This run uses the IHP SG13G2 PDK with a modified .lib file. The gates' delay, capacitance and power values were changed, so the results differ from those of the original IHP SG13G2. The other PDK files (.lef, .gds, wire RC) are unchanged.

$ cat config.mk
export PLATFORM = ihp-sg13g2
export DESIGN_NAME = jtdd_gfx_arb_flat
export DESIGN_NICKNAME = d
export VERILOG_FILES = /design/src/rtl/jtdd_gfx_arb_pkg.sv /design/src/rtl/jtdd_gfx_arb_if.sv /design/src/rtl/jtdd_gfx_slot.sv /design/src/rtl/jtdd_gfx_arb.sv /design/src/flat_wrapper.sv
export SDC_FILE = /design/constraint.sdc
export NUM_CORES = 1
export LEC_CHECK = 0
export BUFFER_PORTS_ARGS = -buffer_cell sg13g2_buf_1
export CAP_MARGIN = 20
export CORE_ASPECT_RATIO = 1.1
export CORE_MARGIN = 17
export CORE_UTILIZATION = 55
export DETAILED_ROUTE_END_ITERATION = 12
export LIB_FILES = /design/modified/sg13g2_stdcell_typ_1p20V_25C.lib
export PLACE_DENSITY_LB_ADDON = 0.05
export SYNTH_ARGS = -nofsm -noshare
export SYNTH_HDL_FRONTEND = slang
export SYNTH_SLANG_ARGS = --single-unit
$ cat constraint.sdc
create_clock -name clk -period 1.8 [get_ports clk]
set_input_delay 0.18 -clock clk [delete_from_list [all_inputs] [get_ports clk]]
set_output_delay 0.18 -clock clk [all_outputs]
set_load 0.005 [all_outputs]
$ cat src/rtl/jtdd_gfx_arb_pkg.sv
// Shared types for the graphics ROM arbiter: requester ids, FSM states and
// the SDRAM word address width.
package jtdd_gfx_pkg;

  localparam int SDRAM_AW = 22;

  typedef enum logic [1:0] {
    SLOT_CHAR = 2'd0,
    SLOT_SCR  = 2'd1,
    SLOT_OBJ  = 2'd2
  } slot_e;

  typedef enum logic [1:0] {
    ST_IDLE = 2'd0,
    ST_REQ  = 2'd1,
    ST_WAIT = 2'd2
  } state_e;

  // Round-robin successor in the order char -> scr -> obj -> char.
  function automatic slot_e next_slot(input slot_e s);
    case (s)
      SLOT_CHAR: next_slot = SLOT_SCR;
      SLOT_SCR:  next_slot = SLOT_OBJ;
      default:   next_slot = SLOT_CHAR;
    endcase
  endfunction

endpackage

$ cat src/rtl/jtdd_gfx_arb_if.sv
// SDRAM read port between the graphics arbiter (master) and the SDRAM
// controller (slave).
interface jtdd_gfx_arb_if;
  import jtdd_gfx_pkg::*;

  logic                sdram_req;
  logic [SDRAM_AW-1:0] sdram_addr;
  logic                sdram_ack;
  logic                data_rdy;
  logic [15:0]         sdram_din;

  modport master (
    output sdram_req,
    output sdram_addr,
    input  sdram_ack,
    input  data_rdy,
    input  sdram_din
  );

  modport slave (
    input  sdram_req,
    input  sdram_addr,
    output sdram_ack,
    output data_rdy,
    output sdram_din
  );

endinterface

$ cat src/rtl/jtdd_gfx_slot.sv
// One-word tag/data cache entry for a single graphics ROM requester.
module jtdd_gfx_slot #(
  parameter int AW = 14
) (
  input  logic          clk,
  input  logic          rstn,
  input  logic [AW-1:0] addr,
  input  logic          wr,
  input  logic [AW-1:0] wr_tag,
  input  logic [15:0]   wr_data,
  output logic          hit,
  output logic [15:0]   data
);

  logic          valid_q, valid_d;
  logic [AW-1:0] tag_q, tag_d;
  logic [15:0]   data_q, data_d;

  always_comb begin
    valid_d = valid_q;
    tag_d   = tag_q;
    data_d  = data_q;
    if (wr) begin
      valid_d = 1'b1;
      tag_d   = wr_tag;
      data_d  = wr_data;
    end
  end

  always_ff @(posedge clk) begin
    if (!rstn) begin
      valid_q <= 1'b0;
      tag_q   <= '0;
      data_q  <= '0;
    end else begin
      valid_q <= valid_d;
      tag_q   <= tag_d;
      data_q  <= data_d;
    end
  end

  // Hit is combinational so ok drops in the same cycle the address moves.
  assign hit  = valid_q && (tag_q == addr);
  assign data = data_q;

endmodule

$ cat src/rtl/jtdd_gfx_arb.sv
// Shares one SDRAM read port between the char, scroll and object ROM
// requesters using per-requester one-word caches and round-robin misses.
module jtdd_gfx_arb
  import jtdd_gfx_pkg::*;
#(
  parameter logic [SDRAM_AW-1:0] CHAR_OFFSET = 22'h00000,
  parameter logic [SDRAM_AW-1:0] SCR_OFFSET  = 22'h10000,
  parameter logic [SDRAM_AW-1:0] OBJ_OFFSET  = 22'h30000
) (
  input  logic                  clk,
  input  logic                  rstn,
  input  logic [14:0]           char_addr,
  output logic [7:0]            char_data,
  output logic                  char_ok,
  input  logic [16:0]           scr_addr,
  output logic [15:0]           scr_data,
  output logic                  scr_ok,
  input  logic [17:0]           obj_addr,
  output logic [15:0]           obj_data,
  output logic                  obj_ok,
  jtdd_gfx_arb_if.master        sdram
);

  state_e              state_q, state_d;
  slot_e               grant_q, grant_d;
  slot_e               rr_q, rr_d;
  logic [17:0]         tag_q, tag_d;
  logic [SDRAM_AW-1:0] addr_q, addr_d;

  logic        char_hit, scr_hit, obj_hit;
  logic [15:0] char_word;
  logic        wr_char, wr_scr, wr_obj;
  logic        any_pend;
  slot_e       pick;
  logic [17:0] pick_word;
  logic [SDRAM_AW-1:0] pick_offset;

  jtdd_gfx_slot #(.AW(14)) u_char (
    .clk(clk), .rstn(rstn), .addr(char_addr[14:1]), .wr(wr_char),
    .wr_tag(tag_q[13:0]), .wr_data(sdram.sdram_din),
    .hit(char_hit), .data(char_word)
  );

  jtdd_gfx_slot #(.AW(17)) u_scr (
    .clk(clk), .rstn(rstn), .addr(scr_addr), .wr(wr_scr),
    .wr_tag(tag_q[16:0]), .wr_data(sdram.sdram_din),
    .hit(scr_hit), .data(scr_data)
  );

  jtdd_gfx_slot #(.AW(18)) u_obj (
    .clk(clk), .rstn(rstn), .addr(obj_addr), .wr(wr_obj),
    .wr_tag(tag_q), .wr_data(sdram.sdram_din),
    .hit(obj_hit), .data(obj_data)
  );

  function automatic logic pending(input slot_e s, input logic ch,
                                   input logic sh, input logic oh);
    case (s)
      SLOT_CHAR: pending = !ch;
      SLOT_SCR:  pending = !sh;
      default:   pending = !oh;
    endcase
  endfunction

  // Search starts at rr_q, which holds the slot after the last one served.
  always_comb begin
    slot_e s1, s2;
    s1       = next_slot(rr_q);
    s2       = next_slot(s1);
    pick     = rr_q;
    any_pend = 1'b1;
    if (pending(rr_q, char_hit, scr_hit, obj_hit)) pick = rr_q;
    else if (pending(s1, char_hit, scr_hit, obj_hit)) pick = s1;
    else if (pending(s2, char_hit, scr_hit, obj_hit)) pick = s2;
    else any_pend = 1'b0;
  end

  always_comb begin
    pick_word   = '0;
    pick_offset = '0;
    case (pick)
      SLOT_CHAR: begin
        pick_word   = {4'd0, char_addr[14:1]};
        pick_offset = CHAR_OFFSET;
      end
      SLOT_SCR: begin
        pick_word   = {1'b0, scr_addr};
        pick_offset = SCR_OFFSET;
      end
      default: begin
        pick_word   = obj_addr;
        pick_offset = OBJ_OFFSET;
      end
    endcase
  end

  always_comb begin
    state_d = state_q;
    grant_d = grant_q;
    rr_d    = rr_q;
    tag_d   = tag_q;
    addr_d  = addr_q;
    case (state_q)
      ST_IDLE: begin
        if (any_pend) begin
          grant_d = pick;
          tag_d   = pick_word;
          addr_d  = pick_offset + {4'd0, pick_word};
          state_d = ST_REQ;
        end
      end
      ST_REQ: begin
        if (sdram.sdram_ack) state_d = ST_WAIT;
      end
      ST_WAIT: begin
        if (sdram.data_rdy) begin
          rr_d    = next_slot(grant_q);
          state_d = ST_IDLE;
        end
      end
      default: state_d = ST_IDLE;
    endcase
  end

  always_ff @(posedge clk) begin
    if (!rstn) begin
      state_q <= ST_IDLE;
      grant_q <= SLOT_CHAR;
      rr_q    <= SLOT_CHAR;
      tag_q   <= '0;
      addr_q  <= '0;
    end else begin
      state_q <= state_d;
      grant_q <= grant_d;
      rr_q    <= rr_d;
      tag_q   <= tag_d;
      addr_q  <= addr_d;
    end
  end

  // The fetched word lands under the in-flight tag even if the address moved.
  assign wr_char = (state_q == ST_WAIT) && sdram.data_rdy && (grant_q == SLOT_CHAR);
  assign wr_scr  = (state_q == ST_WAIT) && sdram.data_rdy && (grant_q == SLOT_SCR);
  assign wr_obj  = (state_q == ST_WAIT) && sdram.data_rdy && (grant_q == SLOT_OBJ);

  assign sdram.sdram_req  = (state_q == ST_REQ);
  assign sdram.sdram_addr = addr_q;

  assign char_ok   = char_hit;
  assign scr_ok    = scr_hit;
  assign obj_ok    = obj_hit;
  assign char_data = char_addr[0] ? char_word[15:8] : char_word[7:0];

endmodule

$ cat src/flat_wrapper.sv
// flat-port wrapper written by rule: the top's interface ports become plain ports
module jtdd_gfx_arb_flat import jtdd_gfx_pkg::*;
#(
  parameter logic [SDRAM_AW-1:0] CHAR_OFFSET = 22'h00000,
  parameter logic [SDRAM_AW-1:0] SCR_OFFSET  = 22'h10000,
  parameter logic [SDRAM_AW-1:0] OBJ_OFFSET  = 22'h30000
)
  (clk, rstn, char_addr, char_data, char_ok, scr_addr, scr_data, scr_ok, obj_addr, obj_data, obj_ok, sdram_sdram_req, sdram_sdram_addr, sdram_sdram_ack, sdram_data_rdy, sdram_sdram_din);
  jtdd_gfx_arb_if sdram_i ();
  input  logic clk;
  input  logic rstn;
  input  logic [14:0] char_addr;
  output logic [7:0] char_data;
  output logic char_ok;
  input  logic [16:0] scr_addr;
  output logic [15:0] scr_data;
  output logic scr_ok;
  input  logic [17:0] obj_addr;
  output logic [15:0] obj_data;
  output logic obj_ok;
  output wire logic [$bits(sdram_i.sdram_req)-1:0] sdram_sdram_req;
  output wire logic [$bits(sdram_i.sdram_addr)-1:0] sdram_sdram_addr;
  input wire logic [$bits(sdram_i.sdram_ack)-1:0] sdram_sdram_ack;
  input wire logic [$bits(sdram_i.data_rdy)-1:0] sdram_data_rdy;
  input wire logic [$bits(sdram_i.sdram_din)-1:0] sdram_sdram_din;
  assign sdram_sdram_req = sdram_i.sdram_req;
  assign sdram_sdram_addr = sdram_i.sdram_addr;
  assign sdram_i.sdram_ack = sdram_sdram_ack;
  assign sdram_i.data_rdy = sdram_data_rdy;
  assign sdram_i.sdram_din = sdram_sdram_din;
  jtdd_gfx_arb #(.CHAR_OFFSET(CHAR_OFFSET), .SCR_OFFSET(SCR_OFFSET), .OBJ_OFFSET(OBJ_OFFSET)) u_core (.clk(clk), .rstn(rstn), .char_addr(char_addr), .char_data(char_data), .char_ok(char_ok), .scr_addr(scr_addr), .scr_data(scr_data), .scr_ok(scr_ok), .obj_addr(obj_addr), .obj_data(obj_data), .obj_ok(obj_ok), .sdram(sdram_i));
endmodule
$ cat ihp-sg13g2_excerpts/config.mk
# Some lines of ihp-sg13g2/config.mk
# A value set with ?= is a default, which the design's own settings replace.
export DONT_USE_CELLS += \
sg13g2_lgcp_1 \
sg13g2_sighold \
sg13g2_slgcp_1 \
sg13g2_dfrbp_2
export CORE_MARGIN ?= 17.5
export PLACE_DENSITY ?= 0.65
export MIN_ROUTING_LAYER    ?= Metal2
export MAX_ROUTING_LAYER    ?= Metal5
$ cat ihp-sg13g2_excerpts/tech.lef
# Some lines of ihp-sg13g2/lef/sg13g2_tech.lef
LAYER Metal1
  TYPE ROUTING ;
  DIRECTION HORIZONTAL ;
  PITCH 0.42 ;
  WIDTH 0.16 ;
END Metal1
LAYER Metal2
  TYPE ROUTING ;
  DIRECTION VERTICAL ;
  PITCH 0.48 ;
  WIDTH 0.20 ;
END Metal2
LAYER Metal3
  TYPE ROUTING ;
  DIRECTION HORIZONTAL ;
  PITCH 0.42 ;
  WIDTH 0.20 ;
END Metal3
LAYER Metal4
  TYPE ROUTING ;
  DIRECTION VERTICAL ;
  PITCH 0.48 ;
  WIDTH 0.20 ;
END Metal4
LAYER Metal5
  TYPE ROUTING ;
  DIRECTION HORIZONTAL ;
  PITCH 0.42 ;
  WIDTH 0.20 ;
END Metal5
# Some lines of ihp-sg13g2/lef/sg13g2_stdcell.lef
SITE CoreSite
  CLASS CORE ;
  SIZE 0.48 BY 3.78 ;
END CoreSite
$ cat ihp-sg13g2_excerpts/setRC.tcl
# Some lines of ihp-sg13g2/setRC.tcl
# kohm/um and pF/um, for estimates until the routed wires are extracted.
set_layer_rc -layer Metal2 -resistance 2.53519E-03 -capacitance 1.69121E-04
set_layer_rc -layer Metal3 -resistance 1.54329E-03 -capacitance 1.82832E-04
set_layer_rc -layer Metal4 -resistance 6.31424E-04 -capacitance 1.66454E-04
set_layer_rc -layer Metal5 -resistance 6.84051E-04 -capacitance 8.57431E-05
set_wire_rc -signal -resistance 2.07259E-03 -capacitance 1.73072E-04
set_wire_rc -clock -resistance 2.48603E-03 -capacitance 1.44812E-04
$ cat ihp-sg13g2_excerpts/modified/cells.lib
/* modified .lib (not the original values) */
/* Excerpt of the modified library that the flow read. It holds, for a selection of cell families,
   the type with the most total area after synthesis of run 1. It also covers part of the worst
   setup path after synthesis of run 1. Delay tables are given for some arcs of that path, cut to
   the rows and columns near its slews and loads. Where several tables fit an arc's edges, the
   slowest sets its delay; tables that set no delay on this path are left out. The other tables are
   samples, cut to their first index points. Other cells, attributes and tables are omitted. */
/* /design/modified/sg13g2_stdcell_typ_1p20V_25C.lib (modified) */
library (sg13g2_stdcell_typ_1p20V_25C) {
  delay_model : table_lookup;
  capacitive_load_unit (1,pf);
  leakage_power_unit : "1pW";
  time_unit : "1ns";
  voltage_unit : "1V";
  input_threshold_pct_fall : 50;
  input_threshold_pct_rise : 50;
  nom_voltage : 1.2;
  output_threshold_pct_fall : 50;
  output_threshold_pct_rise : 50;
  slew_lower_threshold_pct_fall : 20;
  slew_lower_threshold_pct_rise : 20;
  slew_upper_threshold_pct_fall : 80;
  slew_upper_threshold_pct_rise : 80;
  power_lut_template (POWER_7x7ds1) {
    variable_1 : input_transition_time;
    variable_2 : total_output_net_capacitance;
  }
  lu_table_template (TIMING_DELAY_7x7ds1) {
    variable_1 : input_net_transition;
    variable_2 : total_output_net_capacitance;
  }
  power_lut_template (passive_POWER_7x1ds1) {
    variable_1 : input_transition_time;
  }
  cell (sg13g2_a21o_1) {
    area : 12.7008;
    pin (X) {
      direction : "output";
      function : "((A1*A2)+B1)";
      timing () {
        related_pin : "A2";
        timing_sense : positive_unate;
        timing_type : combinational;
        when : "!B1";
        cell_rise (TIMING_DELAY_7x7ds1) {
          index_1 ("0.0966, 0.174");
          index_2 ("0.001, 0.0234");
          values ( \
            "0.148568, 0.238042", \
            "0.179135, 0.269989" \
          );
        }
      }
    }
    pin (A1) {
      direction : "input";
      capacitance : 0.00233712;
    }
    pin (A2) {
      direction : "input";
      capacitance : 0.00241431;
    }
    pin (B1) {
      direction : "input";
      capacitance : 0.0022632;
    }
  }
  cell (sg13g2_a21oi_1) {
    area : 9.072;
    cell_leakage_power : 90.4368;
    pin (Y) {
      direction : "output";
      function : "!((A1*A2)+B1)";
      internal_power () {
        related_pin : "B1";
        rise_power (POWER_7x7ds1) {
          index_1 ("0.0186, 0.0966");
          index_2 ("0.001, 0.0234");
          values ( \
            "0.00194021, 0.00232732", \
            "0.00188878, 0.00211201" \
          );
        }
      }
    }
    pin (A1) {
      direction : "input";
      capacitance : 0.00259197;
    }
    pin (A2) {
      direction : "input";
      capacitance : 0.00262256;
    }
    pin (B1) {
      direction : "input";
      capacitance : 0.00247533;
    }
  }
  cell (sg13g2_and2_1) {
    area : 9.072;
    cell_leakage_power : 148.619;
    pin (X) {
      direction : "output";
      function : "(A*B)";
      timing () {
        related_pin : "B";
        timing_sense : positive_unate;
        timing_type : combinational;
        cell_fall (TIMING_DELAY_7x7ds1) {
          index_1 ("0.0186, 0.0966");
          index_2 ("0.001, 0.0234");
          values ( \
            "0.0841794, 0.161612", \
            "0.133391, 0.212373" \
          );
        }
      }
    }
    pin (A) {
      direction : "input";
      capacitance : 0.00249171;
    }
    pin (B) {
      direction : "input";
      capacitance : 0.0024854;
    }
  }
  cell (sg13g2_buf_1) {
    area : 7.2576;
    cell_leakage_power : 101.492;
    pin (X) {
      direction : "output";
      function : "A";
    }
    pin (A) {
      direction : "input";
      capacitance : 0.00217285;
    }
  }
  cell (sg13g2_buf_2) {
    area : 9.072;
    pin (X) {
      direction : "output";
      function : "A";
      timing () {
        related_pin : "A";
        timing_sense : positive_unate;
        timing_type : combinational;
        cell_fall (TIMING_DELAY_7x7ds1) {
          index_1 ("0.0186, 0.0966");
          index_2 ("0.001, 0.0468");
          values ( \
            "0.0647106, 0.129922", \
            "0.103168, 0.169758" \
          );
        }
      }
    }
    pin (A) {
      direction : "input";
      capacitance : 0.00251449;
    }
  }
  cell (sg13g2_dfrbpq_1) {
    area : 48.9888;
    cell_leakage_power : 643.25;
    pin (Q) {
      direction : "output";
      function : "IQ";
      timing () {
        related_pin : "CLK";
        timing_sense : non_unate;
        timing_type : rising_edge;
        cell_rise (TIMING_DELAY_7x7ds1) {
          index_1 ("0.0186, 0.0966");
          index_2 ("0.001, 0.0234, 0.039");
          values ( \
            "0.179759, 0.254789, 0.304603", \
            "0.222965, 0.298657, 0.348604" \
          );
        }
      }
    }
    pin (CLK) {
      direction : "input";
      capacitance : 0.00224344;
      internal_power () {
        rise_power (passive_POWER_7x1ds1) {
          index_1 ("0.0186, 0.0966");
          values ( \
            "0.0112677, 0.0108737" \
          );
        }
      }
    }
    pin (D) {
      direction : "input";
      capacitance : 0.00114989;
    }
    pin (RESET_B) {
      direction : "input";
      capacitance : 0.00412019;
    }
    ff (IQ,IQN) {
      clear : "RESET_B'";
      clocked_on : "CLK";
      next_state : "D";
    }
  }
  cell (sg13g2_inv_1) {
    area : 5.4432;
    cell_leakage_power : 85.0543;
    pin (Y) {
      direction : "output";
      function : "!(A)";
      timing () {
        related_pin : "A";
        timing_sense : negative_unate;
        timing_type : combinational;
        cell_rise (TIMING_DELAY_7x7ds1) {
          index_1 ("0.0186, 0.0966");
          index_2 ("0.001, 0.0234");
          values ( \
            "0.0201534, 0.083199", \
            "0.0390367, 0.124831" \
          );
        }
      }
    }
    pin (A) {
      direction : "input";
      capacitance : 0.00220794;
    }
  }
  cell (sg13g2_mux2_1) {
    area : 18.144;
    cell_leakage_power : 253.729;
    pin (X) {
      direction : "output";
      function : "(!S*A0)+(S*A1)";
      timing () {
        related_pin : "A0";
        timing_sense : positive_unate;
        timing_type : combinational;
        cell_rise (TIMING_DELAY_7x7ds1) {
          index_1 ("0.0186, 0.0966, 0.174");
          index_2 ("0.001, 0.0234, 0.039");
          values ( \
            "0.0544337, 0.103091, 0.133675", \
            "0.0789026, 0.127789, 0.15844", \
            "0.0955535, 0.145055, 0.175805" \
          );
        }
      }
    }
    pin (A0) {
      direction : "input";
      capacitance : 0.00278055;
    }
    pin (A1) {
      direction : "input";
      capacitance : 0.00288461;
    }
    pin (S) {
      direction : "input";
      capacitance : 0.00505031;
    }
  }
  cell (sg13g2_nand2b_1) {
    area : 9.072;
    cell_leakage_power : 162.059;
    pin (Y) {
      direction : "output";
      function : "!(!A_N*B)";
      internal_power () {
        related_pin : "B";
        rise_power (POWER_7x7ds1) {
          index_1 ("0.0186, 0.0966, 0.174");
          index_2 ("0.001, 0.0234, 0.039");
          values ( \
            "0.00217968, 0.00234303, 0.00231508", \
            "0.00202533, 0.00220231, 0.00222808", \
            "0.00216444, 0.00213793, 0.00217698" \
          );
        }
      }
    }
    pin (A_N) {
      direction : "input";
      capacitance : 0.00221976;
    }
    pin (B) {
      direction : "input";
      capacitance : 0.00299512;
    }
  }
  cell (sg13g2_nand4_1) {
    area : 10.8864;
    pin (Y) {
      direction : "output";
      function : "!(A*B*C*D)";
      timing () {
        related_pin : "D";
        timing_sense : negative_unate;
        timing_type : combinational;
        cell_fall (TIMING_DELAY_7x7ds1) {
          index_1 ("0.0186, 0.0966, 0.174");
          index_2 ("0.001, 0.0234, 0.039");
          values ( \
            "0.0945702, 0.297415, 0.43712", \
            "0.124025, 0.330583, 0.4707", \
            "0.14421, 0.357317, 0.498048" \
          );
        }
      }
    }
    pin (A) {
      direction : "input";
      capacitance : 0.00284232;
    }
    pin (B) {
      direction : "input";
      capacitance : 0.00298024;
    }
    pin (C) {
      direction : "input";
      capacitance : 0.00299878;
    }
    pin (D) {
      direction : "input";
      capacitance : 0.00296935;
    }
  }
  cell (sg13g2_nor2_1) {
    area : 7.2576;
    cell_leakage_power : 67.168;
    pin (Y) {
      direction : "output";
      function : "!(A+B)";
    }
    pin (A) {
      direction : "input";
      capacitance : 0.0022501;
    }
    pin (B) {
      direction : "input";
      capacitance : 0.0021601;
    }
  }
  cell (sg13g2_nor4_2) {
    area : 21.7728;
    pin (Y) {
      direction : "output";
      function : "!(A+B+C+D)";
      timing () {
        related_pin : "D";
        timing_sense : negative_unate;
        timing_type : combinational;
        cell_rise (TIMING_DELAY_7x7ds1) {
          index_1 ("0.0186, 0.0966");
          index_2 ("0.001, 0.0468, 0.078");
          values ( \
            "0.0479447, 0.261734, 0.403961", \
            "0.0666336, 0.281459, 0.424236" \
          );
        }
      }
    }
    pin (A) {
      direction : "input";
      capacitance : 0.00426157;
    }
    pin (B) {
      direction : "input";
      capacitance : 0.0042307;
    }
    pin (C) {
      direction : "input";
      capacitance : 0.00419732;
    }
    pin (D) {
      direction : "input";
      capacitance : 0.00409514;
    }
  }
  cell (sg13g2_o21ai_1) {
    area : 9.072;
    cell_leakage_power : 124.107;
    pin (Y) {
      direction : "output";
      function : "!((A1+A2)*B1)";
      timing () {
        related_pin : "A1";
        timing_sense : negative_unate;
        timing_type : combinational;
        cell_rise (TIMING_DELAY_7x7ds1) {
          index_1 ("0.0186, 0.0966");
          index_2 ("0.001, 0.0234, 0.039");
          values ( \
            "0.0868939, 0.290715, 0.430279", \
            "0.123953, 0.332842, 0.472774" \
          );
        }
      }
    }
    pin (A1) {
      direction : "input";
      capacitance : 0.00289953;
    }
    pin (A2) {
      direction : "input";
      capacitance : 0.00287292;
    }
    pin (B1) {
      direction : "input";
      capacitance : 0.00276028;
    }
  }
  cell (sg13g2_or2_1) {
    area : 9.072;
    cell_leakage_power : 139.023;
    pin (X) {
      direction : "output";
      function : "(A+B)";
    }
    pin (A) {
      direction : "input";
      capacitance : 0.00180219;
    }
    pin (B) {
      direction : "input";
      capacitance : 0.0016769;
    }
  }
  cell (sg13g2_or4_1) {
    area : 14.5152;
    pin (X) {
      direction : "output";
      function : "(A+B+C+D)";
      timing () {
        related_pin : "B";
        timing_sense : positive_unate;
        timing_type : combinational;
        cell_fall (TIMING_DELAY_7x7ds1) {
          index_1 ("0.0186, 0.0966");
          index_2 ("0.001, 0.0234");
          values ( \
            "0.152313, 0.225337", \
            "0.174595, 0.24775" \
          );
        }
      }
    }
    pin (A) {
      direction : "input";
      capacitance : 0.00188913;
    }
    pin (B) {
      direction : "input";
      capacitance : 0.00182292;
    }
    pin (C) {
      direction : "input";
      capacitance : 0.001799;
    }
    pin (D) {
      direction : "input";
      capacitance : 0.00173907;
    }
  }
  cell (sg13g2_tiehi) {
    area : 7.2576;
    cell_leakage_power : 91.7444;
    pin (L_HI) {
      direction : "output";
      function : "1";
    }
  }
  cell (sg13g2_xnor2_1) {
    area : 14.5152;
    cell_leakage_power : 153.866;
    pin (Y) {
      direction : "output";
      function : "!(A^B)";
      timing () {
        related_pin : "A";
        timing_sense : positive_unate;
        timing_type : combinational;
        when : "B";
        cell_rise (TIMING_DELAY_7x7ds1) {
          index_1 ("0.0186, 0.0966");
          index_2 ("0.001, 0.0234, 0.039");
          values ( \
            "0.0860513, 0.166266, 0.217311", \
            "0.122614, 0.20399, 0.255287" \
          );
        }
      }
    }
    pin (A) {
      direction : "input";
      capacitance : 0.00393525;
    }
    pin (B) {
      direction : "input";
      capacitance : 0.00356182;
    }
  }
}
# results with the modified .lib
== Word-level counts from Yosys, hierarchy flattened ==
Cells that the tools add are included.

* Register bits after elaboration: 146
* Input port bits: 70
* Output and inout bits: 66

* Reductions and logical operators: 19
* $add $sub $neg: 1
* Muxes and demuxes: 22
* Equality and inequality tests: 14

{| class="wikitable"
|+ Operators with widths
! operator !! number
|-
| 18-bit one-hot mux with 2 select lines || 2
|-
| 18-bit by 18-bit adder with 19-bit output || 1
|-
| 18-bit equality test || 1
|-
| 17-bit equality test || 1
|-
| 14-bit equality test || 1
|-
| 2-bit by 1-bit equality test with 1-bit output (second input constant) || 6
|-
| 2-bit zero test || 6
|-
| 2-bit two-way mux || 6
|-
| 2-bit one-hot mux with 2 select lines || 3
|-
| 8-bit two-way mux || 1
|-
| 1-bit logical AND || 7
|-
| 1-bit two-way mux || 6
|-
| 1-bit one-hot mux with 2 select lines || 3
|-
| 2-bit one-hot mux with 3 select lines || 1
|-
| 2-bit equality test (second input constant) || 2
|-
| 2-bit by 1-bit != test with 1-bit output (second input constant) || 2
|-
| 2-bit AND reduction || 2
|-
| 1-bit zero test || 3
|-
| 3-bit AND reduction || 1
|-
| 2-bit != test (second input constant) || 1
|}

== Longest topological paths before layout ==
Gate-level depths: netlist of run 1.

* Depth after elaboration: 14
* Gate-level depth with buffers: 11
* Gate-level depth less buffers: 9

== Cells and area by module ==
Synthesis of run 1 repeated with hierarchy kept, for this count alone.

* Cells, all modules: 597
* Area, all modules: 12021.5 µm²

{| class="wikitable"
|+ Modules (own cells, without submodules)
! module !! area each (µm²) !! times used !! cells each
|-
| jtdd_gfx_slot (u_core.u_obj) || 3086.3 || 1 || 138
|-
| jtdd_gfx_arb || 3058.4 || 1 || 205
|-
| jtdd_gfx_slot (u_core.u_scr) || 3050.0 || 1 || 134
|-
| jtdd_gfx_slot (u_core.u_char) || 2826.8 || 1 || 120
|}

== Worst setup path before layout of run 1 ==
No wires, ideal clock.

* Path kind: flip-flop to flip-flop
* Start: register u_core.u_char.tag_q[3]
* End: register u_core.tag_q[11]
* Clock period less this slack: 1.533 ns
* Arrival: 1.394 ns
* Stages on the path, launching flop included: 11
* Required time: 1.661 ns
* Path buffers: 2
* Path slack: 0.267 ns
* Cells stage by stage: dfrbpq_1 xnor2_1 nand4_1 or4_1 buf_2 nor4_2 a21o_1 buf_4 nor2_2 and2_1 a21o_1

* Cells in the longest elaborated chain, start to end: 11
* Elaborated cells between the ends (all ways): 19

{| class="wikitable"
|+ Ends and longest elaborated chain
! what !! RTL line !! RTL
|-
| start, declared || jtdd_gfx_slot.sv:16 || <nowiki>logic [AW-1:0] tag_q, tag_d;</nowiki>
|-
| start signal, assigned || jtdd_gfx_slot.sv:37 || <nowiki>tag_q <= tag_d;</nowiki>
|-
| 14-bit equality test (*) || jtdd_gfx_slot.sv:43 || <nowiki>assign hit = valid_q && (tag_q == addr);</nowiki>
|-
| 1-bit logical AND (*) || jtdd_gfx_slot.sv:43 ||
|-
| 1-bit zero test (*) || jtdd_gfx_arb.sv:59 || <nowiki>SLOT_CHAR: pending = !ch;</nowiki>
|-
| 1-bit one-hot mux with 2 select lines || jtdd_gfx_arb.sv:58 || <nowiki>case (s)</nowiki>
|-
| 1-bit two-way mux || jtdd_gfx_arb.sv:73 || <nowiki>else if (pending(s1, char_hit, scr_hit, obj_hit)) pick = s1;</nowiki>
|-
| 1-bit two-way mux || jtdd_gfx_arb.sv:72 || <nowiki>if (pending(rr_q, char_hit, scr_hit, obj_hit)) pick = rr_q;</nowiki>
|-
| 2-bit two-way mux || jtdd_gfx_arb.sv:74 || <nowiki>else if (pending(s2, char_hit, scr_hit, obj_hit)) pick = s2;</nowiki>
|-
| 2-bit two-way mux || jtdd_gfx_arb.sv:73 ||
|-
| 2-bit two-way mux || jtdd_gfx_arb.sv:72 ||
|-
| 2-bit by 1-bit equality test with 1-bit output / 2-bit zero test (equally long branches) || jtdd_gfx_arb.sv:81 || <nowiki>case (pick)</nowiki>
|-
| 18-bit one-hot mux with 2 select lines || jtdd_gfx_arb.sv:81 ||
|-
| end signal, assigned || jtdd_gfx_arb.sv:136 || <nowiki>tag_q <= tag_d;</nowiki>
|-
| end, declared || jtdd_gfx_arb.sv:27 || <nowiki>logic [17:0] tag_q, tag_d;</nowiki>
|}

Every way passes the cells marked *; elsewhere a longest branch is shown, timed or not. The select of a mux whose other input is x is not followed.
A chain may end at the register's enable or synchronous reset.

== Worst setup path after layout of run 1 ==
* Start: register u_core.u_scr.tag_q[14]
* End: register u_core.tag_q[13]

* Cells in the longest elaborated chain, start to end: 11
* Elaborated cells between the ends (all ways): 19

{| class="wikitable"
|+ Ends and longest elaborated chain
! what !! RTL line !! RTL
|-
| start, declared || jtdd_gfx_slot.sv:16 ||
|-
| start signal, assigned || jtdd_gfx_slot.sv:37 ||
|-
| 17-bit equality test (*) || jtdd_gfx_slot.sv:43 ||
|-
| 1-bit logical AND (*) || jtdd_gfx_slot.sv:43 ||
|-
| 1-bit zero test (*) || jtdd_gfx_arb.sv:60 || <nowiki>SLOT_SCR: pending = !sh;</nowiki>
|-
| 1-bit one-hot mux with 2 select lines || jtdd_gfx_arb.sv:58 ||
|-
| 1-bit two-way mux || jtdd_gfx_arb.sv:73 ||
|-
| 1-bit two-way mux || jtdd_gfx_arb.sv:72 ||
|-
| 2-bit two-way mux || jtdd_gfx_arb.sv:74 ||
|-
| 2-bit two-way mux || jtdd_gfx_arb.sv:73 ||
|-
| 2-bit two-way mux || jtdd_gfx_arb.sv:72 ||
|-
| 2-bit by 1-bit equality test with 1-bit output / 2-bit zero test (equally long branches) || jtdd_gfx_arb.sv:81 ||
|-
| 18-bit one-hot mux with 2 select lines || jtdd_gfx_arb.sv:81 ||
|}

Marks and branches as above.

== Use of the excerpt's cells after synthesis of run 1 ==
{| class="wikitable"
|+ Cells by type
! cell !! number !! total area (µm²)
|-
| dfrbpq_1 || 127 || 6221.6
|-
| a21oi_1 || 116 || 1052.4
|-
| nand2b_1 || 102 || 925.3
|-
| xnor2_1 || 37 || 537.1
|-
| buf_1 || 62 || 450.0
|-
| mux2_1 || 13 || 235.9
|-
| o21ai_1 || 26 || 235.9
|-
| a21o_1 || 17 || 215.9
|-
| nand4_1 || 14 || 152.4
|-
| nor2_1 || 9 || 65.3
|-
| buf_2 || 7 || 63.5
|-
| inv_1 || 9 || 49.0
|-
| or2_1 || 4 || 36.3
|-
| nor4_2 || 1 || 21.8
|-
| and2_1 || 2 || 18.1
|-
| or4_1 || 1 || 14.5
|-
| tiehi || 1 || 7.3
|-
| other types (14) || 185 || 1681.8
|-
| total || 733 || 11983.9
|}

== Slew, load and delay along the worst setup path after synthesis of run 1 ==
No wires, ideal clock.

* Path kind: flip-flop to flip-flop
* Launch clock arrival: 0.0000 ns

{| class="wikitable"
|+ Arcs
! cell !! timing arc !! edges !! input slew (ns) !! fanout !! load (pF) !! arc delay (ns)
|-
| dfrbpq_1 || CLK->Q || rise->rise || 0.0000 || 2 || 0.0071 || 0.1898
|-
| xnor2_1 || A->Y || rise->rise || 0.0465 || 2 || 0.0062 || 0.1178
|-
| nand4_1 || D->Y || rise->fall || 0.0979 || 1 || 0.0018 || 0.1317
|-
| or4_1 || B->X || fall->fall || 0.0804 || 1 || 0.0025 || 0.1748
|-
| buf_2 || A->X || fall->fall || 0.0340 || 4 || 0.0110 || 0.0867
|-
| nor4_2 || D->Y || fall->rise || 0.0326 || 5 || 0.0119 || 0.1024
|-
| a21o_1 || A2->X || rise->rise || 0.1265 || 2 || 0.0063 || 0.1815
|-
| buf_4 || A->X || rise->rise || 0.0534 || 10 || 0.0251 || 0.1158
|-
| nor2_2 || B->Y || rise->fall || 0.0458 || 3 || 0.0080 || 0.0286
|-
| and2_1 || B->X || fall->fall || 0.0280 || 4 || 0.0094 || 0.1193
|-
| a21o_1 || A2->X || fall->fall || 0.0548 || 1 || 0.0012 || 0.1455
|}

* Arrival: 1.3940 ns
* Required time: 1.6611 ns
* Path slack: 0.2671 ns

# results with the modified .lib
==> run metrics, run 1 <==
clk_skew 0.0140 ns; root cell of the clock tree buf_8; Chip Width 175 um; worst-margin pin slew 0.337 ns; Residual DRC 0; largest net degree at the start of global routing 17; Final Util 0.776; via count 6438; vias in the first global route 6421; Metal2 wire length 16.3 mm; Port Buffers 132; outcome complete, but fails checks; cts bufs inserted 49; Metal4 wire len 2.09 mm; ANT nets after route 0; CP delay by family, top compound AO/OA/AOI/OAI gates; Worst path slowest cell a21o_2; dpl cells 1059; antenna violations before repair 0; main flop type after synthesis dfrbpq_1; top achievable clock speed 533 MHz; post-placement cell area 14500 um2; post-DP HPWL 23.3 mm; critical path required time 2.04 ns; crit end category flop; Final #Nets 1206; die area 33000 um2; R2R Setup Slk -0.08 ns; Crit path buffers/inverters 2; CTS tree done; CTS H-tree depth 5; core area 21200 um2; Sequential cell area 6240 um2; min Tclk post-route 1.88 ns; Final Cell Area 16500 um2; crit start category flop; slowest cell delay on critical path 0.28 ns; Die Height 189 um; ant diodes 0; count leader, synth dfrbpq_1; GRT Util Overall 0.121; Leak 528 nW; Hold WC Path Type input port to flop; WL Metal3 11.6 mm; Setup Viol. Count Final 19; Syn Area/Cell 16.3 um2; FF-to-FF Start u_core.u_scr.tag_q[14]; Site Rows 40; worst endpoint data arrival time 2.12 ns; Tcrit/Tclk final 1.04; Stages on worst setup path 9; worst setup path start u_core.u_scr.tag_q[14]; Setup TNS -0.734 ns; Syn Inst Count 733; cell area power density 446 nW/um2; first-pass GRT wire length 45.1 mm; initial DRC count 502; RSZ-0062 raised after global routing yes; drt pass-1 iters 4; Yosys reg bits 127; fillers 912; max cap viols 0; Max Transition Viols Final 0; share of layout cells above drive strength 1 0.107; clk sinks 127; global route total overflow 0; critical-path cell list xnor2_1 -> nand4_1 -> nor3_2 -> nand3_1 -> a21o_2 -> buf_8 -> a221oi_1 -> buf_2 -> a21oi_2; crit path capture u_core.tag_q[13]; leading area contributor after synthesis dfrbpq_1; critical path fanouts, max 4; pins over their fanout limit 1; CP Class flop to flop; failing checks max-fanout violations, negative setup slack; Yosys cell types 31; Max-slew headroom 0.866; io pins 136; synth top area cells dfrbpq_1 52%, a21oi_1 8.8%, nand2b_1 7.7%, nand2_1 6.2%, xnor2_1 4.5%; sequential area share after synthesis 0.519; most frequent cells after synthesis 127 x dfrbpq_1, 116 x a21oi_1, 103 x nand2_1; gpl congestion 0.554; Ys Warns 1; Final Non-Filler Cells 1135; top cell type's share of synthesized area 0.519; Starting Density 0.565; Reg-to-Reg End u_core.tag_q[13]; Setup WS pre-CTS -0.167 ns; Vias/cell 5.67; Fin. Hold Viols 0; reg2reg path depth 9; fin worst setup slack -0.0755 ns; Area growth syn-to-layout 37.3%; multi-input logic area 5180 um2; Routed WL per cell 26.5 um; peak supply drop 12000 uV; Reg clk slew, reported paths 0.02 ns; Detailed Route WL 30.0 mm; Clock Latency Late Sink 0.39 ns; synthesized area 12000 um2; clock tree buffer depth 3; # Taps 0
[through the flow]
step / power, mW / hold slack [ns]
2_1_floorplan: 4.21 / 0.306
3_3_place_gp: 4.39 / 0.343
3_5_place_dp: 4.39 / 0.345
4_1_cts: 7.33 / 0.00128
5_1_grt: 7.54 / 0.0133
6_report: 7.33 / 0.0295
[how the worst min path moves through the flow]
stage,depth (start not counted),to,slack [ns],start
floorplan,2,u_core.u_char.data[0],0.31,sdram_sdram_din[0]
global placement,2,u_core.u_obj.data[8],0.34,u_core.u_obj.data[8]
detailed placement,2,u_core.tag_q[17],0.35,u_core.tag_q[17]
CTS,3,u_core.u_obj.data[2],0.001,sdram_sdram_din[2]
global route,3,u_core.u_obj.data[4],0.01,sdram_sdram_din[4]
finish,3,u_core.u_obj.data[4],0.03,sdram_sdram_din[4]
[layer usage]
layer,vias to the layer above,track usage,part of all wire
Metal1,3248,-,-
Metal2,2911,0.330,0.54
Metal3,277,0.165,0.39
Metal4,2,0.0104,0.070
Metal5,-,0,0.00037
[cell usage in the layout (no fill, tap or decap), types with 10 or more instances in the layout]
master    synthesis  routed
a21o_1           17      15
a21oi_1         116     112
a221oi_1         11      11
buf_1            62     251
buf_16            0      18
buf_2             7      26
buf_8             1      45
dfrbpq_1        127     117
dfrbpq_2          0      10
mux2_1           13      13
nand2_1         103     102
nand2b_1        102     102
nand3_1          29      29
nand4_1          14      14
o21ai_1          26      26
tiehi             1     127
xnor2_1          37      37
xor2_1           13      13
[timing repair]
| item | 4_1_cts | 5_1_grt |
|---|---|---|
| pin swaps | 32 | 49 |
| gates cloned | 0 | 0 |
| setup endpoints to repair | 22 | 37 |
| setup buffers | 12 | 13 |
| resized for setup | 10 | 34 |
| endpoints found under the hold margin | 1 | 1 |
| hold buffers | 1 | 1 |
[state kept, by name (all words and copies together) (netlist names)]
signal,count
u_core.u_char.tag_q,14
u_core.tag_q,18
u_core.u_char.valid_q,1
u_core.u_obj.data,16
u_core.state_q,2
u_core.sdram.sdram_addr,3
u_core.grant_q,2
u_core.u_scr.valid_q,1
u_core.u_obj.valid_q,1
u_core.u_char.data,16
u_core.u_scr.data,16
u_core.u_obj.tag_q,18
u_core.u_scr.tag_q,17
u_core.rr_q,2
[where the power goes]
| part | switching [mW] | internal [mW] |
|---|---|---|
| sequential | 0.0506 | 3.97 |
| clock | 0.972 | 1.95 |
| combinational | 0.232 | 0.154 |
[worst min-delay path, delay by kind of cell]
| kind | cells | cell delay, ns |
|---|---|---|
| AND/OR/NAND/NOR | 1 | 0.04 |
| buffers and inverters | 1 | 0.08 |
| AO/OA/AOI/OAI | 1 | 0.06 |
[cell type report]
type	count	share of cell area
clock buffers	50	0.0920
inverters	9	0.00309
multi-input cells	522	0.315
flip-flops and latches	127	0.379
tie cells	130	0.0574
repair buffers	297	0.154
[cells by family after synthesis]
logic type             Yosys count  share of synthesized area
AND/OR/NAND/NOR                284                      0.203
XOR/XNOR                        50                     0.0606
buffers and inverters           82                     0.0525
other                            2                    0.00121
AO/OA/AOI/OAI                  175                      0.143
multiplexers                    13                     0.0197
flip-flops                     127                      0.519
Power figures use the tool's default switching activity.
==> run 2, diff against run 1 <==
Settings changed: CORE_MARGIN 17 to 20, MAX_ROUTING_LAYER set to Metal4.
# results with the modified .lib
==> run metrics, run 2 (synthesized netlist as in run 1, its figures left out) <==
GRT Util Overall 0.153; Metal4 wire len 1.90 mm; ant diodes 0; reg2reg path depth 11; Final Non-Filler Cells 1103; crit start category flop; largest net degree at the start of global routing 17; Metal2 wire length 16.0 mm; clock tree buffer depth 3; die area 35200 um2; Die Height 195 um; initial DRC count 394; min Tclk post-route 1.91 ns; antenna violations before repair 0; Final Cell Area 16200 um2; Starting Density 0.565; RSZ-0062 raised after global routing yes; first-pass GRT wire length 44.4 mm; io pins 136; Chip Width 181 um; WHS Path Cells 3; CTS H-tree depth 5; slowest cell delay on critical path 0.26 ns; Site Rows 40; Reg clk slew, reported paths 0.03 ns; Final #Nets 1174; Final Util 0.763; most common cell after layout, fill and taps aside buf_1; clk_skew 0.00758 ns; root cell of the clock tree buf_8; peak supply drop 6330 uV; post-DP HPWL 23.1 mm; Fin. Hold Viols 0; Max Transition Viols Final 0; critical path required time 2.03 ns; fin worst setup slack -0.108 ns; Worst path slowest cell nand4_1; # Taps 0; dpl cells 1034; top achievable clock speed 524 MHz; vias in the first global route 6457; Tcrit/Tclk final 1.06; crit end category flop; CTS tree done; global route total overflow 0; Routed WL per cell 26.9 um; clk sinks 127; core area 21200 um2; commonest non-fill, non-tap cells in the layout 233 x buf_1, 127 x tiehi, 119 x dfrbpq_1, 110 x a21oi_1, 102 x nand2b_1; WL Metal3 11.7 mm; share of layout cells above drive strength 1 0.102; gpl congestion 0.744; Vias/cell 5.71; fillers 927; ANT nets after route 0; via count 6294; cell area power density 454 nW/um2; outcome complete, but fails checks; Area growth syn-to-layout 34.9%; critical path fanouts, max 6; Residual DRC 0; cts bufs inserted 49; Port Buffers 132; Max-slew headroom 0.869; Leak 550 nW; post-placement cell area 14300 um2; Clock Latency Late Sink 0.38 ns; Detailed Route WL 29.7 mm; worst-margin pin slew 0.328 ns; Hold WC Path Type input port to flop; Setup Viol. Count Final 20; critical-path cell list xnor2_1 -> nand4_1 -> nor3_2 -> nand3_1 -> o21ai_1 -> buf_2 -> buf_8 -> buf_8 -> or2_2 -> a22oi_1 -> o21ai_1; failing checks max-fanout violations, negative setup slack; CP Class flop to flop; largest registers u_core.tag_q x18, u_core.u_obj.tag_q x18, u_core.u_scr.tag_q x17; max cap viols 0; worst endpoint data arrival time 2.14 ns; drt pass-1 iters 5; pins over their fanout limit 1
==> run 2: final timing paths <==
path	slack, ns	from	end
worst min-delay path	0.02	sdram_sdram_din[3]	u_core.u_scr.data[3]
worst min register to register	0.35	u_core.u_scr.data[4]	u_core.u_scr.data[4]
worst max-delay path	-0.11	u_core.u_scr.tag_q[2]	u_core.sdram.sdram_addr[17]
worst max register to register	-0.11	u_core.u_scr.tag_q[2]	u_core.sdram.sdram_addr[17]
==> run 2: per-layer routing <==
metal | track usage | vias up | part of all wire
Metal4 | 0.0144 | 0 | 0.064
Metal5 | - | - | 0
Metal2 | 0.289 | 2857 | 0.54
Metal3 | 0.156 | 244 | 0.40
Metal1 | - | 3193 | -
==> run 2: repair_timing <==
item,CTS,global route
resized for setup,11,33
cloned,0,0
pin swaps,21,43
endpoints found under the setup margin,22,23
hold buffers,0,0
setup buffers,8,12
==> run 2: area by class of cell <==
type	instances	area, um2	area share
inverters	9	49.0	0.00303
multi-input cells	522	5230	0.324
repair buffers	265	2190	0.136
tie cells	130	943	0.0584
flip-flops and latches	127	6240	0.386
clock buffers	50	1510	0.0936
==> run 2: critical path, delay by kind of cell (launching register included) <==
kind	cells	cell delay [ns]
XOR/XNOR	1	0.20
buffers and inverters	3	0.31
flip-flops	1	0.22
AO/OA/AOI/OAI	3	0.41
AND/OR/NAND/NOR	4	0.62
==> run 2: power breakdown <==
part	switching [mW]	total (mW)	internal [mW]
registers	0.0548	4.03	3.97
logic	0.229	0.364	0.135
clock network	0.997	2.95	1.95
==> run 2: through the flow <==
stage	power, mW	hold WS, ns	setup TNS, ns	setup slack, ns
after detailed placement	4.39	0.347	-1.30	-0.142
after global placement	4.38	0.335	-0.119	-0.0594
final	7.34	0.0246	-1.32	-0.108
after CTS	7.32	0.00368	-0.0198	-0.0167
after floorplan	4.21	0.306	0	0.267
after global routing	7.54	0.00919	-2.82	-0.163
==> run 3, diff against run 2 <==
Settings changed: CAP_MARGIN 20 to 30, HOLD_SLACK_MARGIN set to 0.1.
# results with the modified .lib
==> run metrics, run 3 (synthesized netlist as in run 1, its figures left out) <==
critical path fanouts, max 3; hold_ws 0.127 ns; drt pass-1 iters 5; die area 35200 um2; switching share of power 0.174; CTS H-tree depth 5; Chip Width 181 um; post-DP HPWL 23.1 mm; Internal 6.08 mW; top achievable clock speed 538 MHz; max cap viols 0; Setup TNS -0.280 ns; Gate power share 0.054; Die Height 195 um; peak supply drop 5010 uV; # Taps 0; critical path required time 2.03 ns; Clock Latency Late Sink 0.38 ns; cts bufs inserted 49; power share of the clock group 0.400; Site Rows 40; min Tclk post-route 1.86 ns; Sw Pwr 1.28 mW; via count 6479; initial DRC count 411; Final Non-Filler Cells 1135; dpl cells 1034; worst-margin pin slew 0.329 ns; worst endpoint data arrival time 2.09 ns; critical-path cell list xnor2_1 -> nand4_1 -> nor3_2 -> a221oi_1 -> a21o_2 -> buf_8 -> buf_8 -> a221oi_1 -> buf_2 -> a21oi_2; Routed WL per cell 26.7 um; ant diodes 0; gpl congestion 0.744; Final #Nets 1206; Vias/cell 5.71; Port Buffers 132; Setup Viol. Count Final 13; Max Transition Viols Final 0; Detailed Route WL 30.4 mm; crit start category flop; CTS tree done; Reg clk slew, reported paths 0.02 ns; grt Metal3 use 0.157; clk sinks 127; failing checks max-fanout violations, negative setup slack; clk_skew 0.00633 ns; post-placement cell area 14300 um2; RSZ-0062 raised after global routing yes; largest net degree at the start of global routing 17; largest registers u_core.tag_q x18, u_core.u_obj.tag_q x18, u_core.u_scr.tag_q x17; Metal4 usage 0.0151; Worst path slowest cell a21o_2; antenna violations before repair 0; core area 21200 um2; Starting Density 0.565; share of layout cells above drive strength 1 0.0996; cell area power density 442 nW/um2; Tcrit/Tclk final 1.03; fin worst setup slack -0.0585 ns; first-pass GRT wire length 45.6 mm; Hold WC Path Type input port to flop; commonest non-fill, non-tap cells in the layout 237 x buf_1, 127 x tiehi, 116 x dfrbpq_1, 110 x a21oi_1; Area growth syn-to-layout 39.0%; Final Cell Area 16700 um2; io pins 136; most common cell after layout, fill and taps aside buf_1; Leak 518 nW; Setup WS pre-CTS -0.142 ns; Final Util 0.786; Residual DRC 0; ANT nets after route 0; pins over their fanout limit 1; Metal2 Usage GRT 0.299; clock tree buffer depth 3; root cell of the clock tree buf_8; CP Class flop to flop; crit end category flop; fillers 867; Most Crowded Layer GR Metal2; Flop pwr share 0.547; GRT Util Overall 0.157; global route total overflow 0; Pwr Total 7.36 mW; Fin. Hold Viols 0; outcome complete, but fails checks; vias in the first global route 6612; Max-slew headroom 0.869; slowest cell delay on critical path 0.25 ns
-- run 3: cell count changes in the layout (fill, tap and decap cells not counted), sizes merged --
cell	change
buf	+3
dlygate4sd2	+1
dlygate4sd3	+28
-- run 3: critical path: cells and delay by family, from the launching register on --
family / cells / cell delay [ns]
buffers and inverters: 3 / 0.31
xor gates and xnor gates: 1 / 0.20
AOI/OAI and AO/OA: 4 / 0.66
DFF: 1 / 0.21
and+or+nand+nor: 2 / 0.32
-- run 3: path summary, 6_finish.rpt --
check | from | endpoint | slack [ns] | depth (start not counted)
worst max-delay path | u_core.u_scr.tag_q[2] | u_core.tag_q[13] | -0.06 | 10
worst min-delay path | char_addr[13] | u_core.tag_q[12] | 0.13 | 4
worst max register to register | u_core.u_scr.tag_q[2] | u_core.tag_q[13] | -0.06 | 10
worst min register to register | u_core.u_scr.data[4] | u_core.u_scr.data[4] | 0.35 | 2
-- run 3: area by class of cell --
type                       count  area (um2)  area share
timing repair buffer         297        2690       0.161
inverter                       9        49.0     0.00294
multi-input combinational    522        5230       0.314
clock buffer                  50        1510      0.0908
sequential                   127        6240       0.375
tie                          130         943      0.0566
-- run 3: repair_timing --
| action | in CTS | in global routing |
|---|---|---|
| setup endpoints to repair | 22 | 23 |
| setup buffers | 8 | 20 |
| gates resized for setup | 11 | 36 |
| hold buffers | 29 | 0 |
| pin swaps | 21 | 47 |
| endpoints found under the hold margin | 59 | 0 |
-- run 3: power groups by stage --
stage,Combinational [mW],Sequential [mW],Clock (mW)
after floorplan,0.191,4.02,0
after global placement,0.324,4.05,0
after detailed placement,0.332,4.06,0
after CTS,0.368,4.03,2.96
after global routing,0.438,4.03,3.10
final,0.395,4.03,2.94
-- run 3: metal layers --
metal	share of wire	wire length, um	up-vias
Metal1	-	-	3261
Metal2	0.54	16500	2972
Metal3	0.39	11900	246
Metal4	0.066	2000	0
Metal5	0	0	-
